**config.mk**
```make
export PLATFORM = ihp-sg13g2
export DESIGN_NAME = stress_scan_ctrl
export DESIGN_NICKNAME = d
export VERILOG_FILES = /design/src/rtl/stress_pkg.sv /design/src/rtl/stress_scan_ctrl_window_timer.sv /design/src/rtl/stress_scan_ctrl.sv
export SDC_FILE = /design/constraint.sdc
export NUM_CORES = 1
export LEC_CHECK = 0
export BUFFER_PORTS_ARGS = -buffer_cell sg13g2_buf_4
export CORE_ASPECT_RATIO = 1.25
export CORE_UTILIZATION = 54
export CTS_CLUSTER_DIAMETER = 100
export DETAILED_ROUTE_END_ITERATION = 16
export PLACE_DENSITY = 0.78
export SYNTH_ARGS = -nofsm -noshare
export SYNTH_HDL_FRONTEND = slang
export SYNTH_SLANG_ARGS = --single-unit
```
**constraint.sdc**
```tcl
create_clock -name clk -period 2.32 [get_ports clk]
set_input_delay 0.58 -clock clk [delete_from_list [all_inputs] [get_ports clk]]
set_output_delay 0.58 -clock clk [all_outputs]
set_load 0.02 [all_outputs]
```
**src/rtl/stress_pkg.sv**
```systemverilog
// ---------------------------------------------------------------------------
// stress_pkg
// Shared definitions for the three-sensor stress scan controller:
//   - state_t      : scan FSM encoding (IDLE / SAMPLE / EVAL)
//   - NUM_CH       : number of scanned sensor channels
//   - CH0..CH2     : channel index constants (also the samp_sel encoding)
//   - DEFAULT_THR  : reset threshold for an 8-bit datapath
//   - default_thr(): mid-scale reset threshold for any data width
// ---------------------------------------------------------------------------
package stress_pkg;

    typedef enum logic [1:0] {
        ST_IDLE   = 2'd0,
        ST_SAMPLE = 2'd1,
        ST_EVAL   = 2'd2
    } state_t;

    localparam int NUM_CH = 3;

    localparam logic [1:0] CH0 = 2'd0;
    localparam logic [1:0] CH1 = 2'd1;
    localparam logic [1:0] CH2 = 2'd2;

    localparam int DEFAULT_THR = 128;

    // Mid-scale value 2**(w-1) used as the reset threshold.
    function automatic int unsigned default_thr(input int unsigned w);
        return 32'd1 << (w - 1);
    endfunction

endpackage

```
**src/rtl/stress_scan_ctrl_window_timer.sv**
```systemverilog
// ---------------------------------------------------------------------------
// window_timer
// One coincidence-window timer. Reloads to WINDOW on load, otherwise counts
// down by one on each tick and parks at zero. A reload in the same cycle as
// a tick wins. open is high while the count is nonzero.
//
// Ports:
//   clk    in   system clock
//   reset  in   asynchronous, active-high; clears the count
//   tick   in   1 kHz decrement strobe
//   load   in   reload strobe (channel hit)
//   open   out  window open (count != 0), decoded from the register
// ---------------------------------------------------------------------------
module window_timer #(
    parameter int WIN_W  = 16,
    parameter int WINDOW = 6000
) (
    input  logic clk,
    input  logic reset,
    input  logic tick,
    input  logic load,
    output logic open
);

    logic [WIN_W-1:0] cnt_q;
    logic [WIN_W-1:0] cnt_d;

    always_comb begin
        cnt_d = cnt_q;
        if (load) begin
            cnt_d = WIN_W'(WINDOW);
        end else if (tick && (cnt_q != '0)) begin
            cnt_d = cnt_q - WIN_W'(1);
        end
    end

    always_ff @(posedge clk or posedge reset) begin
        if (reset) begin
            cnt_q <= '0;
        end else begin
            cnt_q <= cnt_d;
        end
    end

    assign open = (cnt_q != '0);

endmodule

```
**src/rtl/stress_scan_ctrl.sv**
```systemverilog
// ---------------------------------------------------------------------------
// stress_scan_ctrl
// Once per tick, scans sensors 0,1,2 through one shared sampler (req/valid),
// compares each sample with a programmable per-channel threshold and reloads
// that channel's coincidence-window timer on a hit. response is high while
// all three windows are open; alarm is derived from response.
//
// Sampler handshake: samp_req is high (with samp_sel stable) for every cycle
// the FSM is in SAMPLE. The sampler answers with a one-cycle samp_valid
// carrying samp_data; the request drops on the same edge that captures the
// data. samp_valid outside SAMPLE is ignored. If no answer arrives within
// TO_CYC cycles the sample is treated as a miss and samp_err pulses.
//
// Build option: STRESS_ALARM_STICKY_EN
//   defined   : alarm sets on response, clears on alarm_ack only while
//               response is low (set wins over ack).
//   undefined : alarm is response delayed by one register; alarm_ack unused.
//
// Ports:
//   clk, reset            clock; asynchronous active-high reset
//   tick                  1 kHz one-cycle strobe
//   enable                scan enable; low aborts a scan in progress
//   cfg_we/addr/wdata     threshold write (addr 3 is a no-op)
//   samp_req/sel          sample request and channel select
//   samp_valid/data       sample return
//   hit[2:0]              per-channel hit flags from the last evaluation
//   response              all three windows open
//   alarm, alarm_ack      alarm output and clear request
//   samp_err              one-cycle pulse on sampler timeout
//   overrun               one-cycle pulse on a tick while a scan is busy
//   dbg_state             current FSM state (state_t encoding)
// ---------------------------------------------------------------------------
module stress_scan_ctrl
    import stress_pkg::*;
#(
    parameter int DATA_W = 8,
    parameter int WIN_W  = 16,
    parameter int WINDOW = 6000,
    parameter int TO_CYC = 255
) (
    input  logic              clk,
    input  logic              reset,
    input  logic              tick,
    input  logic              enable,
    input  logic              cfg_we,
    input  logic [1:0]        cfg_addr,
    input  logic [DATA_W-1:0] cfg_wdata,
    output logic              samp_req,
    output logic [1:0]        samp_sel,
    input  logic              samp_valid,
    input  logic [DATA_W-1:0] samp_data,
    output logic [2:0]        hit,
    output logic              response,
    output logic              alarm,
    input  logic              alarm_ack,
    output logic              samp_err,
    output logic              overrun,
    output logic [1:0]        dbg_state
);

    localparam int TO_W = $clog2(TO_CYC + 1);
    // Last value of the wait counter before the timeout fires; the request
    // is therefore held for exactly TO_CYC cycles.
    localparam logic [TO_W-1:0] TO_LAST = TO_W'(TO_CYC - 1);
    localparam logic [DATA_W-1:0] THR_RST = DATA_W'(default_thr(DATA_W));

    state_t             state_q, state_d;
    logic [1:0]         ch_q, ch_d;
    logic [TO_W-1:0]    wait_q, wait_d;
    logic [DATA_W-1:0]  data_q, data_d;
    logic               got_q, got_d;      // captured sample is real (not a timeout)
    logic [2:0]         hit_q, hit_d;
    logic               samp_err_q, samp_err_d;
    logic               overrun_q, overrun_d;
    logic               alarm_q, alarm_d;
    logic [DATA_W-1:0]  thr_q [NUM_CH];
    logic [NUM_CH-1:0]  load;
    logic [NUM_CH-1:0]  win_open;

    // ---------------- scan FSM: next state ----------------
    always_comb begin
        state_d    = state_q;
        ch_d       = ch_q;
        wait_d     = wait_q;
        data_d     = data_q;
        got_d      = got_q;
        hit_d      = hit_q;
        samp_err_d = 1'b0;
        overrun_d  = tick && (state_q != ST_IDLE);
        load       = '0;

        case (state_q)
            ST_IDLE: begin
                if (enable && tick) begin
                    state_d = ST_SAMPLE;
                    ch_d    = CH0;
                    wait_d  = '0;
                end
            end

            ST_SAMPLE: begin
                if (!enable) begin
                    state_d = ST_IDLE;
                end else if (samp_valid) begin
                    data_d  = samp_data;
                    got_d   = 1'b1;
                    state_d = ST_EVAL;
                end else if (wait_q == TO_LAST) begin
                    got_d      = 1'b0;
                    samp_err_d = 1'b1;
                    state_d    = ST_EVAL;
                end else begin
                    wait_d = wait_q + TO_W'(1);
                end
            end

            ST_EVAL: begin
                if (!enable) begin
                    // Abort leaves hit flags and timers exactly as they were.
                    state_d = ST_IDLE;
                end else begin
                    for (int i = 0; i < NUM_CH; i++) begin
                        if (int'(ch_q) == i) begin
                            hit_d[i] = got_q && (data_q >= thr_q[i]);
                            load[i]  = got_q && (data_q >= thr_q[i]);
                        end
                    end
                    if (ch_q == CH2) begin
                        state_d = ST_IDLE;
                    end else begin
                        ch_d    = ch_q + 2'd1;
                        wait_d  = '0;
                        state_d = ST_SAMPLE;
                    end
                end
            end

            default: state_d = ST_IDLE;
        endcase
    end

    // ---------------- scan FSM: registers ----------------
    always_ff @(posedge clk or posedge reset) begin
        if (reset) begin
            state_q    <= ST_IDLE;
            ch_q       <= CH0;
            wait_q     <= '0;
            data_q     <= '0;
            got_q      <= 1'b0;
            hit_q      <= '0;
            samp_err_q <= 1'b0;
            overrun_q  <= 1'b0;
        end else begin
            state_q    <= state_d;
            ch_q       <= ch_d;
            wait_q     <= wait_d;
            data_q     <= data_d;
            got_q      <= got_d;
            hit_q      <= hit_d;
            samp_err_q <= samp_err_d;
            overrun_q  <= overrun_d;
        end
    end

    // ---------------- threshold registers ----------------
    always_ff @(posedge clk or posedge reset) begin
        if (reset) begin
            for (int i = 0; i < NUM_CH; i++) begin
                thr_q[i] <= THR_RST;
            end
        end else if (cfg_we) begin
            for (int i = 0; i < NUM_CH; i++) begin
                if (int'(cfg_addr) == i) begin
                    thr_q[i] <= cfg_wdata;
                end
            end
        end
    end

    // ---------------- coincidence windows ----------------
    for (genvar g = 0; g < NUM_CH; g++) begin : g_tmr
        window_timer #(
            .WIN_W  (WIN_W),
            .WINDOW (WINDOW)
        ) u_tmr (
            .clk   (clk),
            .reset (reset),
            .tick  (tick),
            .load  (load[g]),
            .open  (win_open[g])
        );
    end

    assign response = &win_open;

    // ---------------- alarm ----------------
`ifdef STRESS_ALARM_STICKY_EN
    always_comb begin
        alarm_d = alarm_q;
        if (response) begin
            alarm_d = 1'b1;
        end else if (alarm_ack) begin
            alarm_d = 1'b0;
        end
    end
`else
    logic unused_alarm_ack;
    assign unused_alarm_ack = alarm_ack;

    always_comb begin
        alarm_d = response;
    end
`endif

    always_ff @(posedge clk or posedge reset) begin
        if (reset) begin
            alarm_q <= 1'b0;
        end else begin
            alarm_q <= alarm_d;
        end
    end

    // ---------------- outputs ----------------
    assign samp_req  = (state_q == ST_SAMPLE);
    assign samp_sel  = ch_q;
    assign hit       = hit_q;
    assign alarm     = alarm_q;
    assign samp_err  = samp_err_q;
    assign overrun   = overrun_q;
    assign dbg_state = state_q;

endmodule

```
# == Word level (Yosys, flattened, before mapping) ==
# Index checks and enable logic that the tools add are counted.
# word_totals
regBits,99
input_bits,25
elab_cells,108
# op_classes
n_addsub,5
magnitude_cmp,3
eq_ne,15
muxes,35
reduce_logical,33
# ops
cell,count
$mux 16,6
$mux 8,6
$reduce_bool 16->1,3
$sub 16x1->16 const B,3
$ge 8x8->1,3
$pmux 8 s3,1
$reduce_and 3->1,6
$mux 2,7
$eq 2x2->1 const B,6
$ne 2x2->1 const B,6
$reduce_bool 2->1,6
$mux 1,11
$add 8x1->8 const B,1
$eq 8x8->1 const B,1
$logic_and 1x1->1,8
$reduce_and 2->1,4
$reduce_and 7->1,1
$logic_not 2->1,3
$mux 3,2
$pmux 2 s3,1
$ne 4x2->1 const B,1
$pmux 2 s2,1
$reduce_and 4->1,1
$reduce_bool 3->1,1
other kinds (2),2

# == Logic depth before layout (Yosys ltp) ==
# Gate-level depths: netlist of run 1.
# depth
word_depth,6
depth_mapped,10

# == Cells and area by module ==
# A second synthesis of run 1 with hierarchy kept.
# unflattened
cells_unflattened,530
hier_area_um2,9231.6
# by_module_without_submodules
mod,n_inst,cells_per_inst,area_each_um2,seq_area_each_um2
window_timer,3,96,1593.0,783.8
stress_scan_ctrl,1,242,4452.5,2498.4

# == Worst setup path before layout of run 1 ==
# Ideal clock, no wire load.
# synth_timing
path_kind,input to register
from,in enable
to,reg g_tmr[1].u_tmr.cnt_q[4]
setup_ns,0.117
t_arrival_ns,1.398
setup_slack_ns,0.804
cell_stages,9
n_path_buf,3
cell_sequence,nand2b_1 -> buf_2 -> nor3_2 -> and2_1 -> nand4_1 -> nand4_1 -> buf_2 -> buf_4 -> nand2b_1
# synth_via
elab_chain_cells,3
# synth_lines
item,line_no,source
from (decl),stress_scan_ctrl.sv:44,"input logic enable,"
$mux 3 (*),stress_scan_ctrl.sv:118,if (!enable) begin
$mux 3 (*),stress_scan_ctrl.sv:92,case (state_q)
$mux 16 / $reduce_bool 2->1 (equally long branches),n/a,
to (signal assigned),stress_scan_ctrl_window_timer.sv:41,cnt_q <= cnt_d;
to (decl),stress_scan_ctrl_window_timer.sv:25,logic [WIN_W-1:0] cnt_q;
# Mark *: on every way between the ends. The rest lies on a longest branch, timed or not.
# A chain may end at the register's enable or synchronous reset.

# == Final worst setup path of run 1 ==
# layout_timing
from,reg g_tmr[0].u_tmr.cnt_q[11]
to,out response
# layout_via
elab_chain_cells,2
# layout_lines
item,line_no,source
from (decl),stress_scan_ctrl_window_timer.sv:25,
from (signal assigned),stress_scan_ctrl_window_timer.sv:41,
$reduce_bool 16->1,stress_scan_ctrl_window_timer.sv:45,assign open = (cnt_q != '0);
$reduce_and 3->1,stress_scan_ctrl.sv:194,assign response = &win_open;
to (decl),stress_scan_ctrl.sv:53,"output logic response,"
# Every way passes these cells.

==> impl_metrics.env, run 1 <==
export IMPL_ios=37
export IMPL_yosysTopAreaCellShare_pct=53.2
export IMPL_cp_arrival_ns=1.35
export IMPL_wl_per_cell_um=25.1
export IMPL_drc=0
export IMPL_end_kind="primary output"
export IMPL_slowest_stage="and4_1"
export IMPL_die_x_um=151
export IMPL_cts_root_buf="buf_8"
export IMPL_antennaDiodeCount=0
export IMPL_place_congestion=0.495
export IMPL_avgSynthCellArea_um2=18.0
export IMPL_synth_cells=507
export IMPL_grt_pass1_wl_um=23700
export IMPL_cts_clk_slew_worst_paths_ns=0.03
export IMPL_post_route_min_period_ns=1.93
export IMPL_nNetsFinal=590
export IMPL_fin_crit_sh_pct=83.1
export IMPL_fin_skew_ns=0.00598
export IMPL_numCtsBuffers=17
export IMPL_htreeDepth=4
export IMPL_hold_path_class="reg -> reg"
export IMPL_grt_max_degree=17
export IMPL_leakage_nw=460
export IMPL_ir_worst_vdd_mv=7.43
export IMPL_rows=38
export IMPL_core_area_um2=16600
export IMPL_grt_pass1_vias=3760
export IMPL_dp_hpwl_um=10900
export IMPL_cts_tree="done"
export IMPL_antenna_left=0
export IMPL_cts_resized_gates=0
export IMPL_grt_overflow_total=0
export IMPL_yosysTopAreaCell="dfrbpq_1"
export IMPL_cp_required_ns=1.74
export IMPL_pre_cts_slack_ns=0.404
export IMPL_antenna_found_initial=0
export IMPL_path_cells="or3_1 > nor3_1 > and4_1 > nor2_1 > buf_4"
export IMPL_drive_gt1_share_pct=12.2
export IMPL_cts_setup_buffers=0
export IMPL_avgViaCountPerCell=6.54
export IMPL_drv_fanout=1
export IMPL_slowest_delay_ns=0.27
export IMPL_ys_ff_latch=99
export IMPL_finalSetupTns_ns=0
export IMPL_fp_dieH_um=180
export IMPL_ys_warn_count=1
export IMPL_setup_viol=0
export IMPL_yosys_cell_count_top_type="dfrbpq_1"
export IMPL_clk_path_buf_depth=2
export IMPL_area_delta_synth_final_pct=14.0
export IMPL_ys_top_cells_by_area="dfrbpq_1, mux2_1, o21ai_1"
export IMPL_fillers=816
export IMPL_drt_iter0_markers=218
export IMPL_crit_type="reg -> out"
export IMPL_drv_cap=0
export IMPL_synth_cell_area_um2=9120
export IMPL_num_tap_cells=0
export IMPL_routed_wirelength_um=14400
export IMPL_crit_fanout=4
export IMPL_synthTopCellsByCount="dfrbpq_1, nand2_1, o21ai_1"
export IMPL_synth_cell_types=35
export IMPL_ys_flop_type="dfrbpq_1"
export IMPL_syn_num_nets=532
export IMPL_start_util_pct=54.9
export IMPL_via_count=3765
export IMPL_dr_pass1_iters=4
export IMPL_powerDensity_nw_per_um2=541
export IMPL_violations="fanout limit"
export IMPL_r2r_setup_slack_ns=0.74
export IMPL_die_area_um2=27300
export IMPL_tightest_slew_ns=0.527
export IMPL_start_kind="flop"
export IMPL_clk_latency_ns=0.30
export IMPL_rsz0062_at_grt="no"
export IMPL_ys_seq_area_share_pct=53.2
export IMPL_final_hold_viol_count=0
export IMPL_clock_sinks=99
export IMPL_fin_ws_ns=0.393
export IMPL_slew_violations=0
export IMPL_track_usage_pct=7.50
export IMPL_max_freq_ghz=0.519
export IMPL_port_buffers=35
export IMPL_outcome="finished with violations"
export IMPL_ctsHoldBuffers=0
export IMPL_slew_headroom_pct=79.0
per-layer routing:
metal   up-vias  wire length (µm)  global-route usage [%]
Metal1     1948                 -                       -
Metal2     1712              8220                    20.9
Metal3      105              5740                    10.3
Metal4        0               479                   0.166
Metal5        -                 0                       0
worst max-delay path: cells and delay by family (launching register included):
family	cells	cell delay (ns)
buffers and inverters	1	0.09
DFF	1	0.20
and+or+nand+nor	4	0.76
cell usage in the layout, fill, tap and decap left out, types with 8 or more instances in the layout:
cell and instances:
nand2_1 37, nand3_1 17, or3_1 12, xor2_1 14, nor2_1 29, nand4_1 10
nor3_1 12, a21oi_1 21, o21ai_1 37, and2_1 8, nor2b_1 23, mux2_1 29
inv_1 38, dfrbpq_1 99, buf_4 35, buf_16 16, xnor2_1 11, buf_1 29
nand2b_1 33, a21o_1 9
cell families after synthesis:
kind of cell | share of synthesized area (%)
mux | 5.77
flops | 53.2
xor+xnor | 3.98
compound gates | 8.29
buf+inv | 4.48
simple gates | 24.3
report_power, final:
| part | internal [mW] | total (mW) | switching (mW) |
|---|---|---|---|
| clock network | 1.05 | 1.55 | 0.505 |
| registers | 2.95 | 3.24 | 0.293 |
| logic | 0.428 | 0.826 | 0.398 |
| total | 4.42 | 5.62 | 1.20 |
flip-flops by register name, indices dropped and copies added, names as in the netlist:
register,cells
data_q,8
samp_err,1
samp_sel,2
got_q,1
dbg_state,2
alarm,1
g_tmr.u_tmr.cnt_q,48
wait_q,8
thr_q,24
overrun,1
hit,3
layout make-up:
cell class / count / area, µm² / share of cell area, %
multi-input combinational: 357 / 3860 / 37.2
clock buffer: 17 / 749 / 7.21
inverter: 26 / 143 / 1.38
sequential: 99 / 4850 / 46.7
clock inverter: 13 / 70.8 / 0.681
timing repair buffer: 64 / 719 / 6.91
metrics by stage:
stage          utilization (%)  total power, mW  hold slack (ns)  instance area (µm²)  instances
2_1_floorplan                -             3.84            0.265                 9120        507
3_3_place_gp              57.6             4.01            0.279                 9570        546
3_5_place_dp              57.6             4.07            0.288                 9570        546
4_1_cts                   62.6             5.65            0.296                10400        576
5_1_grt                   62.6             5.85            0.324                10400        576
6_report                  62.6             5.62            0.294                10400        576
path summary, 6_finish.rpt:
path,from,to,cells past startpoint
min in group asynchronous,reset,g_tmr[2].u_tmr.cnt_q[0],2
min reg2reg,g_tmr[0].u_tmr.cnt_q[15],g_tmr[0].u_tmr.cnt_q[15],2
max,g_tmr[0].u_tmr.cnt_q[11],response,5
max reg2reg,dbg_state[1],g_tmr[2].u_tmr.cnt_q[4],8
max in group asynchronous,reset,overrun,4
min,g_tmr[0].u_tmr.cnt_q[15],g_tmr[0].u_tmr.cnt_q[15],2
No activity file was read; power rests on OpenSTA's default activity.
==> run 2: changes to the inputs <==
--- a/config.mk
+++ b/config.mk
@@ -5,6 +5,7 @@
 export SDC_FILE = /design/constraint.sdc
 export NUM_CORES = 1
 export LEC_CHECK = 0
+export ABC_AREA = 1
 export BUFFER_PORTS_ARGS = -buffer_cell sg13g2_buf_4
 export CORE_ASPECT_RATIO = 1.25
 export CORE_UTILIZATION = 54
==> constraint.sdc (replaced) <==
create_clock -name clk -period 1.7 [get_ports clk]
set_input_delay 0.425 -clock clk [delete_from_list [all_inputs] [get_ports clk]]
set_output_delay 0.425 -clock clk [all_outputs]
set_load 0.02 [all_outputs]
==> run 2 against run 1 <==
- the flow finishes with violations (fanout limit, setup timing)
- clock power up 37%
- sequential share of layout area down 5.4 points
- sequential power up 37%
- clock skew up 0.0020 ns
- register-to-register slack worse by 0.87 ns
- first-iteration DRC count up 58%
- global-route usage up 1.2 points
- clock-buffer cell count unchanged
- wire length up 20%
- hold slack worse by 0.028 ns
==> impl_metrics.env, run 2 <==
export IMPL_outcome="finished with violations"
export IMPL_violations="fanout limit, setup timing"
export IMPL_top_register="g_tmr.u_tmr.cnt_q"
export IMPL_fin_crit_sh_pct=125
export IMPL_rsz0062_at_grt="yes"
export IMPL_num_tap_cells=0
export IMPL_grt_max_degree=17
export IMPL_dr_pass1_iters=4
export IMPL_final_cell_mix="nand2_1, inv_1, buf_1"
export IMPL_avgSynthCellArea_um2=14.6
export IMPL_crit_fanout=2
export IMPL_nNetsFinal=835
export IMPL_start_kind="flop"
export IMPL_clk_latency_ns=0.30
export IMPL_cp_required_ns=1.27
export IMPL_antenna_left=0
export IMPL_ctsHoldBuffers=0
export IMPL_drv_fanout=1
export IMPL_end_kind="primary output"
export IMPL_grt_pass1_wl_um=29100
export IMPL_leakage_nw=408
export IMPL_hold_path_class="in -> reg"
export IMPL_cp_arrival_ns=1.70
export IMPL_powerDensity_nw_per_um2=717
export IMPL_wl_per_cell_um=21.0
export IMPL_track_usage_pct=8.68
export IMPL_yosysTopAreaCellShare_pct=50.7
export IMPL_grt_pass1_vias=4862
export IMPL_yosysTopAreaCell="dfrbpq_1"
export IMPL_slew_violations=0
export IMPL_place_congestion=0.486
export IMPL_placed_area_um2=10500
export IMPL_via_count=4881
export IMPL_cts_tree="done"
export IMPL_synth_cell_area_um2=9570
export IMPL_syn_num_nets=682
export IMPL_yosys_cell_count_top_type="nand2_1"
export IMPL_finalSetupTns_ns=-1.85
export IMPL_slew_headroom_pct=90.2
export IMPL_reg_largest_list="g_tmr.u_tmr.cnt_q (48), thr_q (24)"
export IMPL_drv_cap=0
export IMPL_pre_cts_slack_ns=-0.0735
export IMPL_rows=38
export IMPL_antenna_found_initial=0
export IMPL_drc=0
export IMPL_drive_gt1_share_pct=13.8
export IMPL_ys_flop_type="dfrbpq_1"
export IMPL_ir_worst_vdd_mv=13.5
export IMPL_fp_dieH_um=184
export IMPL_ys_warn_count=1
export IMPL_largest_reg_flops=48
export IMPL_dp_hpwl_um=12500
export IMPL_core_area_um2=17000
export IMPL_die_area_um2=28300
export IMPL_drt_iter0_markers=344
export IMPL_layout_commonest_cell="nand2_1"
export IMPL_avgViaCountPerCell=5.95
export IMPL_synthTopCellsByCount="nand2_1, dfrbpq_1, inv_1"
export IMPL_htreeDepth=4
export IMPL_synth_cells=657
export IMPL_cts_clk_slew_worst_paths_ns=0.03
export IMPL_clk_path_buf_depth=2
export IMPL_clock_sinks=99
export IMPL_grt_overflow_total=0
export IMPL_die_x_um=154
export IMPL_cts_root_buf="buf_8"
export IMPL_area_delta_synth_final_pct=23.0
export IMPL_numCtsBuffers=17
export IMPL_ios=37
export IMPL_max_freq_ghz=0.471
export IMPL_ys_top_cells_by_area="dfrbpq_1, nand2_1, nand3_1"
export IMPL_start_util_pct=56.2
export IMPL_post_route_min_period_ns=2.12
export IMPL_port_buffers=35
export IMPL_fin_ws_ns=-0.424
export IMPL_total_power_mw=8.44
export IMPL_crit_type="reg -> out"
export IMPL_tightest_slew_ns=0.246
export IMPL_routed_wirelength_um=17300
export IMPL_ys_ff_latch=99
export IMPL_fin_skew_ns=0.00799
export IMPL_setup_viol=17
export IMPL_synth_cell_types=28
export IMPL_ys_seq_area_share_pct=50.7
export IMPL_final_area_um2=11800
export IMPL_final_hold_viol_count=0
export IMPL_antennaDiodeCount=0
==> run 2: routing by layer <==
| layer | wire length, µm | GRT usage, % |
|---|---|---|
| Metal5 | 12 | 0 |
| Metal4 | 737 | 0.210 |
| Metal3 | 6470 | 11.5 |
| Metal2 | 10000 | 24.7 |
==> run 2: final cells by class <==
| type | instances | area [µm²] |
|---|---|---|
| fill | 827 | 5260 |
| sequential | 99 | 4850 |
| multi-input combinational | 438 | 3960 |
| timing repair buffer | 161 | 1620 |
| clock buffer | 17 | 749 |
| inverter | 93 | 508 |
| clock inverter | 13 | 70.8 |
==> run 2: final timing paths <==
path | startpoint | to | slack (ns) | cells past startpoint
hold reg to reg | g_tmr[0].u_tmr.cnt_q[15] | g_tmr[0].u_tmr.cnt_q[15] | 0.30 | 2
hold / removal | samp_valid | samp_err | 0.27 | 2
min in group asynchronous | reset | dbg_state[0] | 0.38 | 2
setup reg to reg | g_tmr[2].u_tmr.cnt_q[1] | g_tmr[2].u_tmr.cnt_q[3] | -0.13 | 15
setup / recovery | g_tmr[2].u_tmr.cnt_q[1] | response | -0.42 | 11
max in group asynchronous | reset | thr_q[11] | 0.80 | 4
==> run 2: cell families (layout without fill, tap and decap cells) <==
family	count (synthesis)	after routing	share of synthesized area (%)
xor gates and xnor gates	13	13	1.97
DFF	99	99	50.7
and+or+nand+nor	328	328	29.4
AOI/OAI and AO/OA	97	97	9.48
buffers and inverters	120	284	8.40
==> run 2: worst max-delay path, cell delays in order (launching register included) <==
cell and delay, ns:
dfrbpq_1 0.18, nor2_2 0.07, nand3_1 0.12, nor3_2 0.11
nand3_1 0.13, nor3_2 0.10, nand3_1 0.13, nor3_2 0.10
buf_1 0.09, nand3_1 0.14, and3_1 0.14, buf_4 0.09
==> run 2: where the power goes <==
part	switching, mW	total (mW)	internal (mW)
registers	0.346	4.43	4.09
clock network	0.701	2.13	1.43
logic	1.01	1.88	0.861
==> run 2: timing repair <==
item / 4_1_cts / 5_1_grt
resized for setup: 6 / 31
endpoints found under the setup margin: 19 / 47
gates cloned: 0 / 0
hold endpoints to repair: 0 / 0
setup buffers: 37 / 18
pin swaps: 5 / 15
==> run 2: stage by stage <==
step	hold WS [ns]	util, %	cells
finish	0.266	69.1	821
global route	0.249	69.1	821
CTS	0.245	68.3	824
detailed placement	0.271	61.7	757
global placement	0.271	61.7	757
floorplan	0.256	-	657
==> run 3: changes to the inputs <==
--- a/config.mk
+++ b/config.mk
@@ -8,10 +8,10 @@
 export ABC_AREA = 1
 export BUFFER_PORTS_ARGS = -buffer_cell sg13g2_buf_4
 export CORE_ASPECT_RATIO = 1.25
-export CORE_UTILIZATION = 54
+export CORE_UTILIZATION = 55
 export CTS_CLUSTER_DIAMETER = 100
 export DETAILED_ROUTE_END_ITERATION = 16
-export PLACE_DENSITY = 0.78
+export PLACE_DENSITY = 0.76
 export SYNTH_ARGS = -nofsm -noshare
 export SYNTH_HDL_FRONTEND = slang
 export SYNTH_SLANG_ARGS = --single-unit
==> constraint.sdc (replaced) <==
create_clock -name clk -period 2.7 [get_ports clk]
set_input_delay 0.675 -clock clk [delete_from_list [all_inputs] [get_ports clk]]
set_output_delay 0.675 -clock clk [all_outputs]
set_load 0.02 [all_outputs]
==> run 3 against run 2 <==
- the flow finishes with violations (fanout limit)
- die area fell by 1.4%
- non-clock buffer count shrank 65
- largest cell class unchanged
- critical path type unchanged
- clock power fell by 37%
- critical path depth unchanged
- global-route usage shrank 0.63 points
- register-to-register slack better by 0.63 ns
- setup slack improved by 0.55 ns
==> impl_metrics.env, run 3 (same netlist as run 2, synthesis figures left out) <==
export IMPL_placed_area_um2=10100
export IMPL_clk_latency_ns=0.30
export IMPL_rows=38
export IMPL_start_kind="flop"
export IMPL_setup_viol=0
export IMPL_slowest_delay_ns=0.20
export IMPL_cts_root_buf="buf_8"
export IMPL_tightest_slew_ns=0.272
export IMPL_clock_sinks=99
export IMPL_path_cells="nor2_2 > nand3_1 > nor3_2 > nand3_1 > buf_4 > nor3_2 > nand3_1 > nor3_2 > nand3_1 > and3_1 > buf_4"
export IMPL_top_register="g_tmr.u_tmr.cnt_q"
export IMPL_max_freq_ghz=0.388
export IMPL_layout_commonest_cell="nand2_1"
export IMPL_cts_clk_slew_worst_paths_ns=0.03
export IMPL_crit_type="reg -> out"
export IMPL_wl_per_cell_um=21.1
export IMPL_cpMostUsedCell="nand3_1"
export IMPL_end_kind="primary output"
export IMPL_cts_tree="done"
export IMPL_reg_largest_list="g_tmr.u_tmr.cnt_q (48), thr_q (24)"
export IMPL_place_congestion=0.484
export IMPL_grt_overflow_total=0
export IMPL_antenna_left=0
export IMPL_final_hold_viol_count=0
export IMPL_numCtsBuffers=17
export IMPL_ir_worst_vdd_mv=4.39
export IMPL_drv_fanout=1
export IMPL_drt_iter0_markers=278
export IMPL_fin_skew_ns=0.00933
export IMPL_outcome="finished with violations"
export IMPL_drv_cap=0
export IMPL_fp_dieH_um=182
export IMPL_fin_crit_sh_pct=95.4
export IMPL_die_area_um2=27900
export IMPL_post_route_min_period_ns=2.57
export IMPL_hold_path_class="reg -> reg"
export IMPL_r2r_setup_slack_ns=0.50
export IMPL_via_count=4557
export IMPL_num_tap_cells=0
export IMPL_avgViaCountPerCell=6.03
export IMPL_dr_pass1_iters=4
export IMPL_die_x_um=153
export IMPL_total_power_mw=5.15
export IMPL_cp_arrival_ns=1.90
export IMPL_track_usage_pct=8.05
export IMPL_antennaDiodeCount=0
export IMPL_ctsHoldBuffers=0
export IMPL_ios=37
export IMPL_drive_gt1_share_pct=10.7
export IMPL_nNetsFinal=770
export IMPL_violations="fanout limit"
export IMPL_largest_reg_flops=48
export IMPL_routed_wirelength_um=15900
export IMPL_area_delta_synth_final_pct=15.6
export IMPL_powerDensity_nw_per_um2=465
export IMPL_clk_path_buf_depth=2
export IMPL_slew_headroom_pct=89.1
export IMPL_slowest_stage="dfrbpq_2"
export IMPL_antenna_found_initial=0
export IMPL_core_area_um2=16900
export IMPL_drc=0
export IMPL_leakage_nw=435
export IMPL_cp_required_ns=2.03
export IMPL_dp_hpwl_um=11700
export IMPL_final_util_pct=65.5
export IMPL_final_cell_mix="nand2_1, inv_1, dfrbpq_1"
export IMPL_crit_fanout=4
export IMPL_port_buffers=35
export IMPL_htreeDepth=4
export IMPL_final_area_um2=11100
export IMPL_grt_max_degree=17
export IMPL_grt_pass1_vias=4418
export IMPL_slew_violations=0
export IMPL_start_util_pct=56.6
export IMPL_hold_slack_ns=0.282
export IMPL_grt_pass1_wl_um=26500
run 3: routing by layer:
layer   routed length [µm]  global-route usage [%]  vias up
Metal1                   -                       -     2419
Metal2                9260                    22.5     2007
Metal3                6050                    11.1      125
Metal4                 587                  0.0164        6
Metal5                  18                       0        -
run 3: metrics by stage:
step,instances,setup WS [ns],TNS [ns]
detailed placement,713,0.298,0
finish,756,0.125,0
global placement,713,0.376,0
floorplan,657,0.112,0
CTS,745,0.0699,0
global route,756,-0.0798,-0.0798
run 3: path summary, 6_finish.rpt:
path                                                from                        to  cells past startpoint
worst min register to register  g_tmr[2].u_tmr.cnt_q[15]  g_tmr[2].u_tmr.cnt_q[15]                      2
worst min-delay path            g_tmr[2].u_tmr.cnt_q[15]  g_tmr[2].u_tmr.cnt_q[15]                      2
min in group asynchronous                          reset               samp_sel[0]                      3
max in group asynchronous                          reset   g_tmr[1].u_tmr.cnt_q[2]                      5
worst max-delay path             g_tmr[2].u_tmr.cnt_q[0]                  response                     11
worst max register to register   g_tmr[0].u_tmr.cnt_q[0]   g_tmr[0].u_tmr.cnt_q[3]                     17
run 3: layout make-up:
class | count | area, µm²
fillers | 834 | 5840
flip-flops and latches | 99 | 4850
multi-input cells | 438 | 3920
repair buffers | 96 | 960
clock buffers | 17 | 749
inverters | 93 | 506
clock inverters | 13 | 70.8
run 3: worst max-delay path, delay by kind of cell (launching register included):
family | cells | cell delay (ns)
and+or+nand+nor | 9 | 1.19
DFF | 1 | 0.20
buffers and inverters | 2 | 0.20
run 3: what timing repair did:
| item | in CTS | in global routing |
|---|---|---|
| gates cloned | 0 | 0 |
| hold endpoints to repair | 0 | 0 |
| resized for setup | 0 | 2 |
| setup buffers | 2 | 11 |
| setup endpoints to repair | 1 | 1 |
| pin swaps | 3 | 12 |
run 3: power breakdown:
group	total [mW]	switching (mW)	internal, mW
sequential	2.80	0.223	2.57
clock	1.34	0.439	0.901
combinational	1.01	0.562	0.447
total	5.15	1.22	3.92
